**config.mk**
```make
export PLATFORM = ihp-sg13g2
export DESIGN_NAME = des_round_controller
export DESIGN_NICKNAME = d
export VERILOG_FILES = /design/src/rtl/des_round_controller.sv
export SDC_FILE = /design/constraint.sdc
export NUM_CORES = 1
export LEC_CHECK = 0
export BUFFER_PORTS_ARGS = -buffer_cell sg13g2_buf_4
export CAP_MARGIN = 0
export CELL_PAD_IN_SITES_DETAIL_PLACEMENT = 1
export CELL_PAD_IN_SITES_GLOBAL_PLACEMENT = 1
export CORE_AREA = 18 18 81 84
export CTS_CLUSTER_DIAMETER = 120
export DETAILED_ROUTE_END_ITERATION = 8
export DIE_AREA = 0 0 99 102
export GPL_ROUTABILITY_DRIVEN = 0
export PLACE_DENSITY = 0.6
export REMOVE_ABC_BUFFERS = 1
export SYNTH_ARGS = -nofsm -noshare
export SYNTH_HDL_FRONTEND = slang
export SYNTH_SLANG_ARGS = --single-unit
```
**constraint.sdc**
```tcl
create_clock -name clk -period 1.2 [get_ports clk]
set_clock_uncertainty 0.2 [all_clocks]
set_input_delay 0.24 -clock clk [delete_from_list [all_inputs] [get_ports clk]]
set_output_delay 0.24 -clock clk [all_outputs]
set_load 0.05 [all_outputs]
```
**src/rtl/des_round_controller.sv**
```systemverilog
// Sequencing FSM for an iterative single-round DES datapath: IP load, 16 rounds,
// final permutation capture, output handshake. Optional abort input via DES_CTRL_ABORT_EN.
//
// state | meaning
// IDLE  | ready for a block; load_ip follows in_valid
// ROUND | one Feistel round per cycle, round_idx 0..ROUNDS-1
// FINAL | output register captures the inverse permutation
// DONE  | out_valid held until out_ready
module des_round_controller #(
    parameter int ROUNDS = 16,
    parameter int RND_W  = 4
) (
    input  logic             clk,
    input  logic             rst,
`ifdef DES_CTRL_ABORT_EN
    input  logic             abort,
`endif
    input  logic             in_valid,
    output logic             in_ready,
    input  logic             decrypt,
    output logic             load_ip,
    output logic             round_en,
    output logic [RND_W-1:0] round_idx,
    output logic [1:0]       key_shift,
    output logic             key_dir,
    output logic             fp_load,
    output logic             out_valid,
    input  logic             out_ready,
    output logic             busy
);

    typedef enum logic [1:0] {
        S_IDLE  = 2'd0,
        S_ROUND = 2'd1,
        S_FINAL = 2'd2,
        S_DONE  = 2'd3
    } state_t;

    state_t           state_q, state_d;
    logic [RND_W-1:0] round_q, round_d;
    logic             dec_q, dec_d;
    logic             abort_w;

`ifdef DES_CTRL_ABORT_EN
    assign abort_w = abort;
`else
    assign abort_w = 1'b0;
`endif

    // Decrypt walks the schedule backwards: round 0 uses the unrotated PC1 key.
    function automatic logic [1:0] shift_amount(input logic [RND_W-1:0] idx,
                                                input logic dec);
        logic [1:0] amt;
        if (int'(idx) == 0)
            amt = dec ? 2'd0 : 2'd1;
        else if (int'(idx) == 1 || int'(idx) == 8 || int'(idx) == 15)
            amt = 2'd1;
        else
            amt = 2'd2;
        return amt;
    endfunction

    always_ff @(posedge clk) begin
        if (rst) begin
            state_q <= S_IDLE;
            round_q <= '0;
            dec_q   <= 1'b0;
        end else begin
            state_q <= state_d;
            round_q <= round_d;
            dec_q   <= dec_d;
        end
    end

    always_comb begin
        state_d   = state_q;
        round_d   = round_q;
        dec_d     = dec_q;
        in_ready  = 1'b0;
        load_ip   = 1'b0;
        round_en  = 1'b0;
        round_idx = '0;
        key_shift = 2'd0;
        key_dir   = 1'b0;
        fp_load   = 1'b0;
        out_valid = 1'b0;
        busy      = 1'b1;

        case (state_q)
            S_IDLE: begin
                busy     = 1'b0;
                in_ready = 1'b1;
                load_ip  = in_valid;
                round_d  = '0;
                dec_d    = 1'b0;
                if (in_valid) begin
                    dec_d   = decrypt;
                    state_d = S_ROUND;
                end
            end

            S_ROUND: begin
                round_en  = 1'b1;
                round_idx = round_q;
                key_shift = shift_amount(round_q, dec_q);
                key_dir   = dec_q;
                if (abort_w) begin
                    state_d = S_IDLE;
                    round_d = '0;
                    dec_d   = 1'b0;
                end else if (round_q == RND_W'(ROUNDS - 1)) begin
                    state_d = S_FINAL;
                end else begin
                    round_d = round_q + 1'b1;
                end
            end

            S_FINAL: begin
                key_dir = dec_q;
                fp_load = ~abort_w;
                round_d = '0;
                if (abort_w) begin
                    state_d = S_IDLE;
                    dec_d   = 1'b0;
                end else begin
                    state_d = S_DONE;
                end
            end

            S_DONE: begin
                key_dir   = dec_q;
                out_valid = 1'b1;
                // abort takes precedence over a simultaneous out_ready handshake
                if (abort_w || out_ready) begin
                    state_d = S_IDLE;
                    round_d = '0;
                    dec_d   = 1'b0;
                end
            end

            default: begin
                state_d = S_IDLE;
                round_d = '0;
                dec_d   = 1'b0;
            end
        endcase
    end

endmodule

```
# Word-level counts from Yosys, hierarchy flattened
# Index checks and enable logic that the tools add are counted.
[totals]
regBits = 7
input_bits = 5
out_inout_bits = 13
wordCells = 48
[classes]
addsub = 1
n_eq_ne = 11
n_mux = 22
bitwise_logic = 1
reduce_logical = 10
[ops]
columns = ["op", "n"]
rows = [
  ["2-bit 2-to-1 mux", 6],
  ["4-bit 2-to-1 mux", 3],
  ["4-bit case mux with 3 select lines", 1],
  ["1-bit 2-to-1 mux", 10],
  ["4-bit equality test (second input constant)", 2],
  ["2-bit != test (second input constant)", 4],
  ["2-bit case mux with 4 select lines", 1],
  ["4-bit by 1-bit adder with 4-bit output (second input constant)", 1],
  ["2-bit equality test (second input constant)", 2],
  ["4-bit by 1-bit equality test with 1-bit output (second input constant)", 1],
  ["4-bit by 2-bit equality test with 1-bit output (second input constant)", 1],
  ["4-bit logical NOT", 1],
  ["2-bit AND reduction", 2],
  ["2-bit OR reduction", 2],
  ["3-bit AND reduction", 1],
  ["3-bit OR reduction", 1],
  ["2-bit by 1-bit equality test with 1-bit output (second input constant)", 1],
  ["2-bit logical NOT", 1],
  ["1-bit logical OR", 2],
  ["1-bit case mux with 2 select lines", 1],
  ["1-bit inverter", 1],
]

# Longest topological paths before layout
# Gate-level depths: netlist (run 1).
[logic_depth]
depth_word = 6
ltp_mapped = 5
mapped_depth_nobuf = 4

# Worst setup path after synthesis (run 1)
# No wires, ideal clock.
[synth_path]
path_type = "reg2out"
from = "register state_q[0]"
to = "output port key_dir"
t_arrival_ns = 1.221
required_time_ns = 0.760
setup_slack_ns = -0.461
path_stages_with_launch = 5
n_path_buf = 1
path_cell_list = "dfrbpq_1 buf_8 nor2_1 inv_1 and2_1"
[synth_via]
elab_chain_cells = 3
elab_cells_between_ends = 5
classes_between = "eq/ne (3); mux (1); reduce/logical (1)"
[synth_lines]
columns = ["item", "line_no", "text"]
rows = [
  ["start, declared", "39", "state_t state_q, state_d;"],
  ["start signal, assigned", "69", "state_q <= state_d;"],
  ["2-bit equality test or 2-bit by 1-bit equality test with 1-bit output (tied branches)", "89", "case (state_q)"],
  ["3-bit OR reduction (no source line) *", "n/a", ""],
  ["1-bit 2-to-1 mux *", "89", ""],
  ["end, declared", "25", "output logic key_dir,"],
]
# Mark *: on every way between the ends. The rest lies on a longest branch, timed or not.

# Final worst setup path (run 1)
[layout_path]
from = "register round_q[0]"
to = "output port key_shift[1]"
[layout_via]
elab_chain_cells = 6
elab_cells_between_ends = 9
classes_between = "eq/ne (3); mux (3); reduce/logical (3)"
[layout_lines]
columns = ["item", "line_no", "text"]
rows = [
  ["start, declared", "40", "logic [RND_W-1:0] round_q, round_d;"],
  ["start signal, assigned", "70", "round_q <= round_d;"],
  ["4-bit by 2-bit equality test with 1-bit output or 4-bit equality test (tied branches)", "56", "else if (int'(idx) == 1 || int'(idx) == 8 || int'(idx) == 15)"],
  ["1-bit logical OR (2 in series)", "56", ""],
  ["2-bit 2-to-1 mux", "56", ""],
  ["2-bit 2-to-1 mux *", "54", "if (int'(idx) == 0)"],
  ["2-bit 2-to-1 mux *", "89", ""],
  ["end, declared", "24", "output logic [1:0] key_shift,"],
]
# Marked as above.

==> results.py, run 1 <==
metrics = {
    "sta": {
        "max_slew_margin": 0.942,
        "drv_fanout": 0,
        "setup-tns-final_ps": -304,
        "min_period_over_period": 1.09,
        "setup_ws_ps": -104,
        "timing_hold_violations_final": 0,
        "rsz0062_at_grt": "true",
        "fmax_mhz": 767,
        "tightestPinTransition_ps": 146,
        "final_period_minus_worst_setup_slack_ps": 1300,
        "report.final.slew_viol_count": 0,
        "setup-violations-final": 6,
        "final.hold.worst_slack_ps": 31.7,
    },
    "global_routing": {
        "globalRouteTotalUtil": 0.0369,
        "wire_length_of_the_first_global_routing_pass_um": 3910,
        "grt_max_degree": 8,
        "gr-total-overflow": 0,
        "grt_pass1_vias": 600,
        "grt_antenna_before_repair": 0,
    },
    "placed_design": {
        "post_detailed_placement_half_perimeter_wirelength_um": 1730,
        "postPlaceCellArea_um2": 1190,
        "buffer_ports.inserted": 17,
    },
    "final_layout": {
        "postLayoutCellArea_um2": 1490,
        "layout.cells.most_common_list": "buf_1 (16), buf_4 (12), buf_2 (8), buf_8 (8), tiehi (7)",
        "layout-drive-gt1-share": 0.402,
        "layout_net_count": 118,
        "number_of_fillers_in_the_final_layout": 311,
        "layout_commonest_cell": "buf_1",
        "finish.utilization": 0.371,
        "num_antenna_cells": 0,
        "area.growth.synth_to_final_pct": 70.3,
        "multi_input_gate_area_um2": 470,
        "layout.area.seq_um2": 352,
    },
    "routing": {
        "ant_nets": 0,
        "routedLengthmetal2_um": 1300,
        "route.vias.total": 594,
        "initialDrtViolationCount": 52,
        "drc": 0,
        "number_of_vias_per_cell": 5.30,
        "detail_route.wirelength_um": 2530,
        "drt-pass1-iter-count": 3,
        "dr_wl_metal3_um": 1100,
        "wl_metal4_um": 131,
        "maxUsedRoutingLayer": "Metal4",
        "wire_per_inst_um": 22.6,
    },
    "clock_network": {
        "htree_levels": 1,
        "tritoncts.num_buffers": 3,
        "cts.sinks": 7,
        "clk_root_buffer_cell": "buf_2",
        "insertion_delay_ps": 160,
        "clock_tree.buffer_depth": 2,
        "cts_tree": "done",
        "clock_pin_slew_reported_for_the_worst_setup_and_hold_paths_after_clock_tree_synthesis_ps": 50,
    },
    "floorplan": {
        "floorplan.die.height_um": 102,
        "floorplan.io_pins": 18,
        "fp.dieW_um": 99,
        "row_count": 17,
        "start_util": 0.218,
        "dieArea_um2": 10100,
        "core_region_area_um2": 4010,
        "total_number_of_tap_cells": 0,
    },
    "yosys": {
        "post_synth_instance_area_um2": 873,
        "netlist.top_cell.by_area": "dfrbpq_1",
        "synth.ff_latch_count": 7,
        "ys_warn_count": 1,
        "synthesis.instances": 63,
        "dominantRegCellSynth": "dfrbpq_1",
        "ys_top_cells_by_area": "dfrbpq_1 (39%), a221oi_1 (8.3%), nor2_1 (7.5%)",
        "yosysTopAreaCellShare": 0.393,
        "ys_seq_area_frac": 0.393,
        "synth_cell_type_count": 23,
        "synth.avg_cell_area_um2": 13.9,
    },
    "worst_hold_path": {
        "worst_hold_path_type": "input port to flip-flop",
        "hold-path-endpoint": "round_q[0]$_SDFFE_PP0P_",
        "hold_path_startpoint": "rst",
        "min_path_cells": 2,
    },
    "job": {
        "max_cap_violations": 0,
    },
    "critical_path": {
        "setup.worst_path.start_class": "flip-flop",
        "cp_max_fo": 5,
        "r2r-start": "state_q[1]$_SDFFE_PP0P_",
        "timing_worst_setup_path_type": "flip-flop to output port",
        "worstRegToRegCells": 5,
        "worst-r2r-setup-slack_ps": 90,
        "r2r_end": "round_q[3]$_SDFFE_PP0P_",
        "worstSetupEndpointType": "output port",
        "critPathRequiredTime_ps": 760,
        "worst-endpoint-arrival_ps": 860,
    },
    "run_status": {
        "violations": "setup timing",
        "run_status": "finished, violations left",
    },
    "power": {
        "ir_worst_vdd_v": 0.00313,
        "power_per_cell_area_nw_per_um2": 373,
        "pleak_nw": 157,
        "fin_total_pwr_uw": 555,
    },
}
[timing repair]
item / CTS / global route
setup buffers: 13 / 4
setup endpoints to repair: 11 / 11
hold buffers: 0 / 0
resized for setup: 24 / 6
pin swaps: 5 / 4
[cells in the mapped netlist (2+ instances only)]
cell / instances
a21oi_1: 4
and2_1: 5
nand2_1: 5
inv_1: 7
a221oi_1: 5
o21ai_1: 3
nor2_1: 9
nand2b_1: 2
nand3_1: 2
nor2b_1: 2
dfrbpq_1: 7
[logic make-up (layout without fill, tap and decap cells)]
logic type | count (synthesis) | in the layout | synth area share
multiplexers | 1 | 1 | 0.0208
other | 1 | 7 | 0.00832
flip-flops | 7 | 7 | 0.393
AND/OR/NAND/NOR | 30 | 30 | 0.301
AO/OA/AOI/OAI | 14 | 14 | 0.187
buffers and inverters | 10 | 53 | 0.0894
[cell type report]
| class | instances | area share |
|---|---|---|
| multi-input combinational | 45 | 0.316 |
| sequential | 7 | 0.237 |
| inverter | 8 | 0.0379 |
| clock inverter | 1 | 0.00366 |
| timing repair buffer | 41 | 0.353 |
| tie | 7 | 0.0342 |
| clock buffer | 3 | 0.0183 |
[worst max-delay path by stage]
| stage | from | endpoint | slack (ps) | depth (start not counted) |
|---|---|---|---|---|
| after CTS | round_q[0]$_SDFFE_PP0P_ | key_shift[1] | -90 | 4 |
| after floorplan | state_q[0]$_SDFFE_PP0P_ | key_dir | -460 | 3 |
| after global routing | state_q[0]$_SDFFE_PP0P_ | round_idx[0] | -180 | 6 |
| final | round_q[0]$_SDFFE_PP0P_ | key_shift[1] | -100 | 4 |
| after detailed placement | round_q[0]$_SDFFE_PP0P_ | key_shift[1] | 40 | 4 |
| after global placement | state_q[1]$_SDFFE_PP0P_ | round_idx[0] | 10 | 5 |
[routing by layer]
layer	global-route usage	vias up
Metal2	0.0907	268
Metal5	0	-
Metal4	0.00470	0
Metal3	0.0561	16
Metal1	-	310
[worst max-delay path, cell delays in order (launching register included)]
cell and delay, ps:
dfrbpq_2 210, buf_2 80, and2_1 80, a221oi_1 160
buf_4 170
[registers in the layout (all words and copies together) (netlist names)]
name and cells:
round_q 4, state_q 2, dec_q 1
[through the flow]
stage          setup WS [ps]  cells
5_1_grt                 -175    112
6_report                -104    112
4_1_cts                -92.9    109
2_1_floorplan           -465     67
3_3_place_gp            9.93     92
3_5_place_dp            35.7     92
[report_power, final]
group	switching, mW	internal (mW)
Combinational	0.0617	0.0503
Clock	0.0627	0.0521
Sequential	0.00483	0.323
No activity file was read; power rests on OpenSTA's default activity.
==> run 2: changes to the inputs <==
- clock period: 1.2 -> 1.6 ns (I/O delays scaled with it)
==> run 2 against run 1 <==
Compared with the run above:
- the flow now finishes without violations
- cell count shrank 20%
- die area is the same
- via count shrank 20%
- register-to-register slack gained 300 ps
- non-clock buffer count shrank 22
- critical path depth grew 1
- sequential cell count is the same
- routed wire length shrank 21%
- clock power shrank 28%
- global-route usage shrank 0.59 points
- sequential share of layout area grew 5.4 points
==> results.py, run 2 (synthesis gave the netlist of run 1 again) <==
metrics = {
    "routing": {
        "initialDrtViolationCount": 53,
        "ant_nets": 0,
        "detail_route.wirelength_um": 2010,
        "number_of_vias_per_cell": 5.28,
        "route.vias.total": 475,
        "wire_per_inst_um": 22.3,
        "drt-pass1-iter-count": 4,
        "drc": 0,
    },
    "final_layout": {
        "area.growth.synth_to_final_pct": 34.9,
        "layout_commonest_cell": "buf_4",
        "biggestRegsByFlops": "round_q (4), state_q (2), dec_q (1)",
        "final_cells": 90,
        "flip_flop_count_of_the_largest_register_after_layout": 4,
        "largest-register": "round_q",
        "layout_net_count": 96,
        "layout-drive-gt1-share": 0.256,
        "layout.cells.most_common_list": "buf_4 (17), nor2_1 (9), inv_1 (8)",
        "num_antenna_cells": 0,
    },
    "sta": {
        "drv_fanout": 0,
        "rsz0062_at_grt": "false",
        "timing_hold_violations_final": 0,
        "setup-violations-final": 0,
        "fmax_mhz": 696,
        "min_period_over_period": 0.898,
        "report.final.slew_viol_count": 0,
        "final_period_minus_worst_setup_slack_ps": 1440,
        "max_slew_margin": 0.901,
        "tightestPinTransition_ps": 247,
        "setup_ws_ps": 162,
    },
    "power": {
        "ir_worst_vdd_v": 0.00107,
        "swShare": 0.220,
        "power_per_cell_area_nw_per_um2": 332,
        "share_seq_of_total_power": 0.624,
        "switching_power_total_uw": 86.2,
        "pleak_nw": 173,
        "share_clk_of_total_power": 0.211,
        "logic_pwr_share": 0.165,
        "p_int_uw": 305,
    },
    "global_routing": {
        "grt_antenna_before_repair": 0,
        "wire_length_of_the_first_global_routing_pass_um": 3200,
        "gr-total-overflow": 0,
        "grt_max_degree": 9,
        "globalRouteTotalUtil": 0.0310,
        "grt_pass1_vias": 518,
    },
    "critical_path": {
        "cpPeakStageDelay_ps": 230,
        "worstSetupEndpointType": "output port",
        "cp_max_fo": 8,
        "worst-endpoint-arrival_ps": 920,
        "timing_worst_setup_path_type": "flip-flop to output port",
        "path_cells": "nand2b_2 > inv_2 > nand2_1 > inv_1 > buf_4",
        "setup.worst_path.start_class": "flip-flop",
        "critPathRequiredTime_ps": 1080,
        "worst_path_max_delay_cell": "dfrbpq_1",
    },
    "placed_design": {
        "post_detailed_placement_half_perimeter_wirelength_um": 1690,
        "place.detailed.instances": 86,
        "preCtsSetupSlack_ps": 316,
        "buffer_ports.inserted": 17,
    },
    "clock_network": {
        "insertion_delay_ps": 150,
        "clock_pin_slew_reported_for_the_worst_setup_and_hold_paths_after_clock_tree_synthesis_ps": 50,
        "htree_levels": 1,
        "cts.sinks": 7,
        "postCtsSetupBuffers": 0,
        "ctsHoldBuffers": 0,
        "cts_tree": "done",
        "clk_root_buffer_cell": "buf_2",
        "postcts_resize_cnt": 0,
        "tritoncts.num_buffers": 3,
        "clock_tree.buffer_depth": 2,
    },
    "floorplan": {
        "total_number_of_tap_cells": 0,
        "floorplan.io_pins": 18,
        "start_util": 0.218,
        "row_count": 17,
        "core_region_area_um2": 4010,
        "floorplan.die.height_um": 102,
        "fp.dieW_um": 99,
        "dieArea_um2": 10100,
    },
    "job": {
        "max_cap_violations": 0,
    },
    "run_status": {
        "run_status": "complete, no violations",
    },
    "worst_hold_path": {
        "worst_hold_path_type": "input port to flip-flop",
    },
}
run 2: cell types whose count changed in the layout (fill, tap and decap cells not counted), sizes merged:
cell	change
buf	-22
run 2: per-stage QoR:
stage                      util  hold WS (ps)  power (mW)  cell area, um2  setup TNS [ps]
after floorplan               -          99.1       0.285             884            -145
after global placement    0.286           152       0.313            1140               0
after detailed placement  0.286           139       0.313            1140               0
after CTS                 0.294           114       0.396            1180               0
after global routing      0.294           112       0.409            1180               0
final                     0.294           118       0.391            1180               0
run 2: power by group through the flow:
| stage | sequential [mW] | clock, mW | combinational, mW |
|---|---|---|---|
| floorplan | 0.249 | 0 | 0.0362 |
| global route | 0.244 | 0.0947 | 0.0701 |
| detailed placement | 0.248 | 0 | 0.0656 |
| CTS | 0.244 | 0.0858 | 0.0657 |
| global placement | 0.248 | 0 | 0.0652 |
| finish | 0.244 | 0.0823 | 0.0645 |
run 2: worst paths after layout:
kind,start,end,slack [ps],cells after the start
hold / removal,rst,round_q[0]$_SDFFE_PP0P_,120,2
setup reg to reg,state_q[0]$_SDFFE_PP0P_,round_q[0]$_SDFFE_PP0P_,390,4
hold reg to reg,dec_q$_SDFFE_PP0P_,dec_q$_SDFFE_PP0P_,150,2
setup / recovery,state_q[1]$_SDFFE_PP0P_,round_idx[0],160,5
run 2: critical path: cells and delay by family, from the launching register on:
kind	cells	cell delay, ps
buffers and inverters	3	260
AND/OR/NAND/NOR	2	280
flip-flops	1	230
run 2: routing by layer:
metal	vias to the layer above	wire length (um)	track usage
Metal1	265	-	-
Metal2	208	960	0.0696
Metal3	2	1040	0.0554
Metal4	0	7	0
Metal5	-	0	0
run 2: final cells by class:
type / instances / area, um2
tie cells: 7 / 50.8
fillers: 318 / 2830
flip-flops and latches: 7 / 343
clock inverters: 1 / 5.44
repair buffers: 19 / 261
multi-input cells: 45 / 445
clock buffers: 3 / 27.2
inverters: 8 / 45.4
==> run 3: changes to the inputs <==
- PLACE_DENSITY: 0.6 -> 0.62
- clock period: 1.6 -> 1.15 ns (I/O delays scaled with it)
==> run 3 against run 2 <==
Compared with the run above:
- the run now ends with setup timing unresolved
- clock power rose by 34%
- die area stayed put
- non-clock buffer count grew 21
- routed wire length up 25%
- sequential power is 41% higher
- worst setup slack worse by 300 ps
- via count grew 20%
- critical path depth unchanged
- combinational power increased by 110%
- global-route usage grew 0.40 points
- core utilization rose by 9.5 points
- first-iteration DRC count shrank 53%
- highest routed layer unchanged
==> results.py, run 3 (synthesis gave the netlist of run 1 again) <==
metrics = {
    "sta": {
        "drv_fanout": 0,
        "timing_hold_violations_final": 0,
        "report.final.slew_viol_count": 0,
        "min_period_over_period": 1.12,
        "final_period_minus_worst_setup_slack_ps": 1290,
        "setup-violations-final": 8,
        "tightestPinTransition_ps": 150,
        "setup_ws_ps": -135,
        "rsz0062_at_grt": "true",
        "fmax_mhz": 778,
        "max_slew_margin": 0.940,
    },
    "job": {
        "max_cap_violations": 0,
    },
    "final_layout": {
        "number_of_fillers_in_the_final_layout": 306,
        "num_antenna_cells": 0,
        "area.growth.synth_to_final_pct": 78.4,
        "biggestRegsByFlops": "round_q (4), state_q (2), dec_q (1)",
        "largest-register": "round_q",
        "layout-drive-gt1-share": 0.450,
        "flip_flop_count_of_the_largest_register_after_layout": 4,
        "layout_commonest_cell": "buf_8",
        "finish.utilization": 0.388,
        "layout.area.seq_um2": 354,
        "layout_net_count": 117,
        "layout.cells.most_common_list": "buf_8 (14), buf_1 (13), buf_4 (9)",
        "multi_input_gate_area_um2": 474,
        "final_cells": 111,
    },
    "worst_hold_path": {
        "worst_hold_path_type": "input port to flip-flop",
        "hold_path_startpoint": "rst",
        "hold-path-endpoint": "round_q[0]$_SDFFE_PP0P_",
        "min_path_cells": 2,
    },
    "floorplan": {
        "row_count": 17,
        "dieArea_um2": 10100,
        "start_util": 0.218,
        "fp.dieW_um": 99,
        "floorplan.io_pins": 18,
        "floorplan.die.height_um": 102,
        "core_region_area_um2": 4010,
        "total_number_of_tap_cells": 0,
    },
    "global_routing": {
        "grt_max_degree": 8,
        "wire_length_of_the_first_global_routing_pass_um": 3710,
        "globalRouteTotalUtil": 0.0349,
        "grt_antenna_before_repair": 0,
        "grt_pass1_vias": 571,
        "gr-total-overflow": 0,
    },
    "critical_path": {
        "worstRegToRegCells": 5,
        "cpPeakStageDelay_ps": 220,
        "worst_path_max_delay_cell": "dfrbpq_2",
        "path_cells": "buf_1 > and4_1 > a221oi_1 > nor2_2 > buf_8",
        "cp_max_fo": 4,
        "worst-endpoint-arrival_ps": 860,
        "setup.worst_path.start_class": "flip-flop",
        "critPathRequiredTime_ps": 720,
        "timing_worst_setup_path_type": "flip-flop to output port",
        "worstSetupEndpointType": "output port",
        "r2r_end": "round_q[1]$_SDFFE_PP0P_",
        "worst-r2r-setup-slack_ps": 60,
        "r2r-start": "state_q[1]$_SDFFE_PP0P_",
    },
    "run_status": {
        "violations": "setup timing",
        "run_status": "finished, violations left",
    },
    "routing": {
        "detail_route.wirelength_um": 2520,
        "wire_per_inst_um": 22.7,
        "drc": 0,
        "initialDrtViolationCount": 25,
        "number_of_vias_per_cell": 5.13,
        "drt-pass1-iter-count": 4,
        "ant_nets": 0,
        "route.vias.total": 569,
    },
    "clock_network": {
        "tritoncts.num_buffers": 3,
        "cts.sinks": 7,
        "cts_tree": "done",
        "htree_levels": 1,
        "clock_pin_slew_reported_for_the_worst_setup_and_hold_paths_after_clock_tree_synthesis_ps": 50,
        "clk_root_buffer_cell": "buf_2",
        "clock_tree.buffer_depth": 2,
        "insertion_delay_ps": 150,
    },
    "power": {
        "pleak_nw": 155,
        "power_per_cell_area_nw_per_um2": 377,
        "ir_worst_vdd_v": 0.00221,
    },
    "placed_design": {
        "place.detailed.instances": 94,
        "buffer_ports.inserted": 17,
        "preCtsSetupSlack_ps": 9.56,
        "post_detailed_placement_half_perimeter_wirelength_um": 1850,
    },
}
==> run 3: cell count changes in the layout (fill, tap and decap cells not counted), sizes merged <==
cell	delta
buf	+21
==> run 3: worst max-delay path by stage <==
stage | endpoint | startpoint | slack, ps
2_1_floorplan | key_dir | state_q[0]$_SDFFE_PP0P_ | -500
3_3_place_gp | round_idx[0] | state_q[1]$_SDFFE_PP0P_ | 20
3_5_place_dp | round_idx[0] | state_q[1]$_SDFFE_PP0P_ | 10
4_1_cts | key_shift[1] | round_q[0]$_SDFFE_PP0P_ | -150
5_1_grt | key_shift[1] | round_q[0]$_SDFFE_PP0P_ | -190
6_report | key_shift[0] | round_q[0]$_SDFFE_PP0P_ | -140
==> run 3: routing by layer <==
| metal | GRT usage | wire, um | part of all wire | vias up |
|---|---|---|---|---|
| Metal1 | - | - | - | 308 |
| Metal2 | 0.0837 | 1320 | 0.53 | 249 |
| Metal3 | 0.0583 | 1090 | 0.43 | 12 |
| Metal4 | 0 | 100 | 0.040 | 0 |
| Metal5 | 0 | 0 | 0 | - |
==> run 3: critical path: cells and delay by family (launching register included) <==
family                 cells  cell delay [ps]
and+or+nand+nor            2              240
DFF                        1              220
buffers and inverters      2              190
AOI/OAI and AO/OA          1               50
==> run 3: stage by stage <==
| step | cell area (um2) | hold WS, ps | power, mW | TNS [ps] |
|---|---|---|---|---|
| 3_3_place_gp | 1200 | 153 | 0.438 | 0 |
| 3_5_place_dp | 1200 | 163 | 0.439 | 0 |
| 4_1_cts | 1390 | 33.0 | 0.572 | -650 |
| 6_report | 1560 | 38.0 | 0.587 | -643 |
| 5_1_grt | 1560 | 33.3 | 0.611 | -1230 |
| 2_1_floorplan | 884 | 79.9 | 0.397 | -1570 |
==> run 3: timing repair <==
item                                    in CTS  in global routing
hold buffers                                 0                  0
gates cloned                                 0                  0
gates resized for setup                     27                 13
endpoints found under the setup margin      12                 13
setup buffers                                4                 10
pin swaps                                    2                  5
==> run 3: final cells by class <==
type                            instances  share of cell area
Timing Repair Buffer                   40               0.380
Multi-Input combinational cell         45               0.304
Inverter                                8              0.0350
Clock inverter                          1             0.00350
Sequential cell                         7               0.227
Clock buffer                            3              0.0175
Tie cell                                7              0.0326
==> run 3: power by group <==
part / switching [mW] / internal [mW]
Combinational: 0.0667 / 0.0663
Sequential: 0.00532 / 0.338
Clock: 0.0561 / 0.0541
Total: 0.128 / 0.459
